## config.mk

```make
export PLATFORM = ihp-sg13g2
export DESIGN_NAME = sipo_buf_ctrl
export DESIGN_NICKNAME = d
export VERILOG_FILES = /design/src/rtl/sipo_buf_ctrl.sv
export SDC_FILE = /design/constraint.sdc
export NUM_CORES = 1
export LEC_CHECK = 0
export BUFFER_PORTS_ARGS = -buffer_cell sg13g2_buf_4
export CAP_MARGIN = 20
export CORE_MARGIN = 30
export CORE_UTILIZATION = 45
export DETAILED_ROUTE_END_ITERATION = 10
export GPL_ROUTABILITY_DRIVEN = 0
export MAX_ROUTING_LAYER = Metal4
export PLACE_DENSITY = 0.66
export SYNTH_ARGS = -nofsm -noshare
export SYNTH_HDL_FRONTEND = slang
export SYNTH_SLANG_ARGS = --single-unit
```

## constraint.sdc

```tcl
create_clock -name clk -period 1.83 [get_ports clk]
set_clock_uncertainty 0.15 [all_clocks]
set_input_delay 0.549 -clock clk [delete_from_list [all_inputs] [get_ports clk]]
set_output_delay 0.549 -clock clk [all_outputs]
set_load 0.02 [all_outputs]
```

## src/rtl/sipo_buf_ctrl.sv

```systemverilog
// Sequencing controller for the 64 x 32-bit serial-in/parallel-out capture buffer.
// Optional sticky overflow flag is built when SIPO_CTRL_OVF_EN is defined.
//
// state   | meaning
// --------+-----------------------------------------------
// IDLE    | waiting for start
// CLR     | clear address and shift register, reset counts
// SHIFT   | accepting serial bits into the shift register
// WRITE   | store the packed word, advance the address
// FULL    | capture complete, waiting for start or rd_start
// RCLR    | clear address ahead of readout
// READ    | memory read strobe, advance the address
// RVALID  | word presented on pout, waiting for rd_ready
module sipo_buf_ctrl #(
  parameter int WORDS_MAX = 64
) (
  input  logic       clk,
  input  logic       reset,
  input  logic       start,
  input  logic [6:0] num_words,
  input  logic       sin_valid,
  output logic       sin_ready,
  input  logic       rd_start,
  output logic       pout_valid,
  input  logic       rd_ready,
  input  logic       abort,
  output logic       addrclr,
  output logic       sftregclr,
  output logic       sften,
  output logic       cnten,
  output logic       mem_wen,
  output logic       mem_ren,
  output logic       full,
  output logic       busy,
  output logic [6:0] wr_count,
  output logic       overflow
);

  typedef enum logic [2:0] {
    S_IDLE, S_CLR, S_SHIFT, S_WRITE, S_FULL, S_RCLR, S_READ, S_RVALID
  } state_t;

  state_t     state_q, state_d;
  logic [4:0] bit_cnt_q, bit_cnt_d;
  logic [6:0] num_q, num_d;
  logic [6:0] wr_cnt_q, wr_cnt_d;
  logic [6:0] rd_cnt_q, rd_cnt_d;
  logic       start_acc;
  logic       strobe_en;

  assign start_acc = start & ~abort & ((state_q == S_IDLE) | (state_q == S_FULL));

  always_comb begin
    state_d   = state_q;
    bit_cnt_d = bit_cnt_q;
    num_d     = num_q;
    wr_cnt_d  = wr_cnt_q;
    rd_cnt_d  = rd_cnt_q;
    if (abort) begin
      state_d = S_IDLE;
    end else begin
      case (state_q)
        S_IDLE: if (start) state_d = S_CLR;
        S_CLR: begin
          bit_cnt_d = '0;
          wr_cnt_d  = '0;
          state_d   = S_SHIFT;
        end
        S_SHIFT: begin
          if (sin_valid) begin
            bit_cnt_d = bit_cnt_q + 5'd1;
            if (bit_cnt_q == 5'd31) state_d = S_WRITE;
          end
        end
        S_WRITE: begin
          wr_cnt_d = wr_cnt_q + 7'd1;
          state_d  = (wr_cnt_d == num_q) ? S_FULL : S_SHIFT;
        end
        S_FULL: begin
          if (start)         state_d = S_CLR;
          else if (rd_start) state_d = S_RCLR;
        end
        S_RCLR: begin
          rd_cnt_d = '0;
          state_d  = S_READ;
        end
        S_READ: state_d = S_RVALID;
        S_RVALID: begin
          if (rd_ready) begin
            rd_cnt_d = rd_cnt_q + 7'd1;
            state_d  = (rd_cnt_d == wr_cnt_q) ? S_FULL : S_READ;
          end
        end
        default: state_d = S_IDLE;
      endcase
      // a count of zero requests the full buffer depth
      if (start_acc) num_d = (num_words == 7'd0) ? 7'(WORDS_MAX) : num_words;
    end
  end

  always_ff @(posedge clk) begin
    if (reset) begin
      state_q   <= S_IDLE;
      bit_cnt_q <= '0;
      num_q     <= '0;
      wr_cnt_q  <= '0;
      rd_cnt_q  <= '0;
    end else begin
      state_q   <= state_d;
      bit_cnt_q <= bit_cnt_d;
      num_q     <= num_d;
      wr_cnt_q  <= wr_cnt_d;
      rd_cnt_q  <= rd_cnt_d;
    end
  end

  // abort silences every datapath strobe in the cycle it is seen
  assign strobe_en = ~abort;

  assign addrclr   = strobe_en & ((state_q == S_CLR) | (state_q == S_RCLR));
  assign sftregclr = strobe_en & ((state_q == S_CLR) | (state_q == S_WRITE));
  assign sften     = strobe_en & (state_q == S_SHIFT) & sin_valid;
  assign cnten     = strobe_en & ((state_q == S_WRITE) | (state_q == S_READ));
  assign mem_wen   = strobe_en & (state_q == S_WRITE);
  assign mem_ren   = strobe_en & (state_q == S_READ);

  assign sin_ready  = (state_q == S_SHIFT);
  assign pout_valid = (state_q == S_RVALID);
  assign full       = (state_q == S_FULL) | (state_q == S_RCLR) |
                      (state_q == S_READ) | (state_q == S_RVALID);
  assign busy       = (state_q != S_IDLE) & (state_q != S_FULL);
  assign wr_count   = wr_cnt_q;

`ifdef SIPO_CTRL_OVF_EN
  logic ovf_q, ovf_d;

  always_comb begin
    ovf_d = ovf_q;
    if (start_acc) begin
      ovf_d = 1'b0;
    end else if (sin_valid && ((state_q == S_FULL) || (state_q == S_RCLR) ||
                               (state_q == S_READ) || (state_q == S_RVALID))) begin
      ovf_d = 1'b1;
    end
  end

  always_ff @(posedge clk) begin
    if (reset) ovf_q <= 1'b0;
    else       ovf_q <= ovf_d;
  end

  assign overflow = ovf_q;
`else
  assign overflow = 1'b0;
`endif

endmodule

```

==> results by group <==
Synthesis
  • Yosys synthesis warning count: 1
  • Mean post-synth cell area: 14.2 um2
  • Synth Instances: about 250
  • Primary flip-flop cell chosen by synthesis mapping: dfrbpq_1
  • Yosys reg bits: 29
  • Distinct cell type count after synthesis: 34
  • Cell area after synthesis: 3540 um2
  • Sequential-to-total area share from yosys stat: 40.1%

Routing
  • Number of violations reported at the end of detailed-routing iteration 0: a little under 90
  • Routed length on Metal3: 2.98 mm
  • DR WL/cell: 21.1 um
  • Overall via count from detail_route: between 1.5k and 2k
  • Metal2 wire length: 3.89 mm
  • Ratio of routed vias to standard cells: 5.52
  • DR WL Metal4: between 60 and 70 um
  • Drt drc: 0
  • Number of nets with antenna violations after routing: 0
  • Routed wire length: 6.94 mm
  • Drt pass-1 iters: 4

Power and ir drop
  • Static leakage: around 220 nW
  • Worst vdd ir: 0.00317 V
  • Cell area power density: 297 nW/um2

GRT
  • Metal3 Use GR: between 7 and 8%
  • Fraction of Metal2 tracks used by global routing: 11.0%
  • Maximum number of pins on one net before global-route repair: 9
  • Global routing usage summed across all routing layers: 6.17%
  • Grt Metal4 use: 0%
  • Wire length of the first global-routing pass: 11.0 mm
  • Vias in the first global route: 1860
  • Grt peak-use layer: Metal2
  • GR Overflow Total: 0
  • Antenna violations before repair: 0

Job
  • Max-cap violations: 0

Critical path
  • Endpoint kind of the worst setup timing path: primary output
  • Critical Path, Cell by Cell: buf_4 -> nor2b_2 -> nand2b_2 -> inv_2 -> nand2_2 -> inv_2 -> or2_1 -> buf_4
  • Peak fanout along the critical path: 7
  • Critical Path Start: abort
  • Type of the worst setup path: input port to primary output
  • R2R Path End: state_q[2]
  • Flop2flop setup slack: ~0.33 ns
  • Cell with the largest stage delay on the worst path: buf_4
  • CP Launch Type: input port
  • Reg2reg path depth: 7
  • Critical path data required time: 1.13 ns
  • WP data arrival: 1.07 ns
  • Slowest Stage Delay on Critical Path: roughly 0.10 ns
  • Worst R2R Start: wr_count[2]

Floorplanning
  • Top-Level Pins: 32
  • Initial standard-cell utilization of the core: a little under half
  • Floorplan Core Area: 7680 um2
  • Number of placement rows: 23
  • Chip Height: 149 um
  • TAP cells: 0
  • X dimension of the die: 149 um
  • Full die area: 22100 um2

CTS
  • Total number of H-tree levels: 3
  • Number of clock sinks: 29
  • Post-CTS Hold Buffers: 0
  • Post-CTS setup-driven buffer insertion count: 0
  • Clock buffers created by TritonCTS: 9
  • Register clock-pin slew on the reported worst setup and hold paths: ~0.040 ns
  • Worst-skew pair later-pin latency: 0.22 ns
  • TritonCTS clock tree: done
  • Max Buffers Root-to-Sink: 2
  • Post-cts repair resize count: 0
  • Master cell of the clock root buffer: buf_4

Layout
  • Final Net Count: 341
  • Layout cell share with drive strength beyond 1: 14.0%
  • Count of inserted antenna diode cells: 0
  • Final standard cell utilization of the core: 56.8%
  • Relative area change from synthesis to final layout: 23.2%

Timing
  • Setup violations, final: 0
  • Final min period: 1.76 ns
  • Total negative setup slack: 0 ns
  • RSZ-0062 raised after global routing: no
  • Period utilisation layout: 96.4%
  • Transition at the pin with the smallest max-transition slack: 0.304 ns
  • Maximum operating frequency: 0.567 GHz
  • Number of hold violations in the final report: 0
  • Max-fanout violation count: 0
  • Final Slew Violations: 0
  • Remaining max-slew budget at the tightest pin: 87.9%

Hold path
  • WHS Path Cells: 2
  • Type of the tightest min-delay check: flop to flop
  • Hold-critical path endpoint: num_q[4]
  • Launch instance of the worst min-delay path: num_q[4]

Placement
  • Dpl hpwl: between 5 and 6 mm
  • Port buffer count: 30

Run status
  • Result of the run: finished clean
## cell usage after synthesis (all sizes together), types with 10 or more instances
master / n / share of area [%]
nor3: 10 / 2.8
nand2b: 10 / 2.7
o21ai: 12 / 3.1
nand2: 21 / 4.3
dfrbpq: 29 / 40
a21o: 10 / 3.6
a21oi: 29 / 7.4
nor2b: 10 / 2.7
inv: 11 / 1.7
buf: 13 / 3.7
nor2: 31 / 6.4
## per-layer routing
layer   vias to the layer above  share of wire [%]
Metal5                        -                  0
Metal4                        0               0.97
Metal3                       19                 43
Metal2                      785                 56
Metal1                     1007                  -
## stage by stage
step | std cells | setup WS, ns | instance area (um2) | total power [mW] | hold WS, ns
after floorplan | 277 | 0.0402 | 3750 | 0.929 | 0.135
after global placement | 316 | 0.0749 | 4220 | 0.961 | 0.146
after detailed placement | 316 | 0.0601 | 4220 | 0.962 | 0.152
after CTS | 328 | 0.0591 | 4360 | 1.31 | 0.162
after global routing | 328 | 0.00902 | 4360 | 1.34 | 0.176
final | 328 | 0.0655 | 4360 | 1.30 | 0.156
## worst max path at each step
stage	end	slack (ns)	cells after the start
2_1_floorplan	cnten	0.04	6
3_3_place_gp	cnten	0.07	8
3_5_place_dp	cnten	0.06	8
4_1_cts	cnten	0.06	8
5_1_grt	cnten	0.009	8
6_report	cnten	0.07	8
## power by group
group / total (mW) / internal [mW] / switching [mW]
Clock: 0.344 / 0.184 / 0.160
Sequential: 0.872 / 0.868 / 0.00414
Combinational: 0.0808 / 0.0365 / 0.0442
Total: 1.30 / 1.09 / 0.208
## sequential cells by signal, summed over array words and instances (netlist names)
name / cells
wr_count: 7
num_q: 7
state_q: 3
bit_cnt_q: 5
rd_cnt_q: 7
## kinds of logic after synthesis
kind of cell / after synthesis / synth area share, %
xor gates and xnor gates: 12 / 4.92
other: 2 / 0.410
and+or+nand+nor: 119 / 30.6
DFF: 29 / 40.1
buffers and inverters: 24 / 5.38
muxes: 4 / 2.05
AOI/OAI and AO/OA: 59 / 16.5
## layout make-up
type	instances	area [um2]
fillers	449	3310
multi-input cells	194	1920
flip-flops and latches	29	1420
repair buffers	52	595
tie cells	30	218
clock buffers	9	131
inverters	11	63.5
clock inverters	3	16.3
## worst max-delay path, delay by kind of cell
| family | cells | cell delay (ns) |
|---|---|---|
| buffers and inverters | 4 | 0.26 |
| AND/OR/NAND/NOR | 4 | 0.25 |
## placed cells by master, fill, tap and decap left out, drive strengths merged, types with 3 or more instances in the layout
cell type,instances
nand2b,10
inv,14
nand3,8
a22oi,8
a21o,10
or2,4
o21ai,12
and4,3
mux2,4
nor2,31
xnor2,8
dfrbpq,29
tiehi,29
buf,61
nand3b,5
xor2,4
and2,3
nand2,21
nor2b,10
nor3,10
a21oi,29
nand4,4
nor4,5
Note: power is estimated with default switching activity, not from simulation.
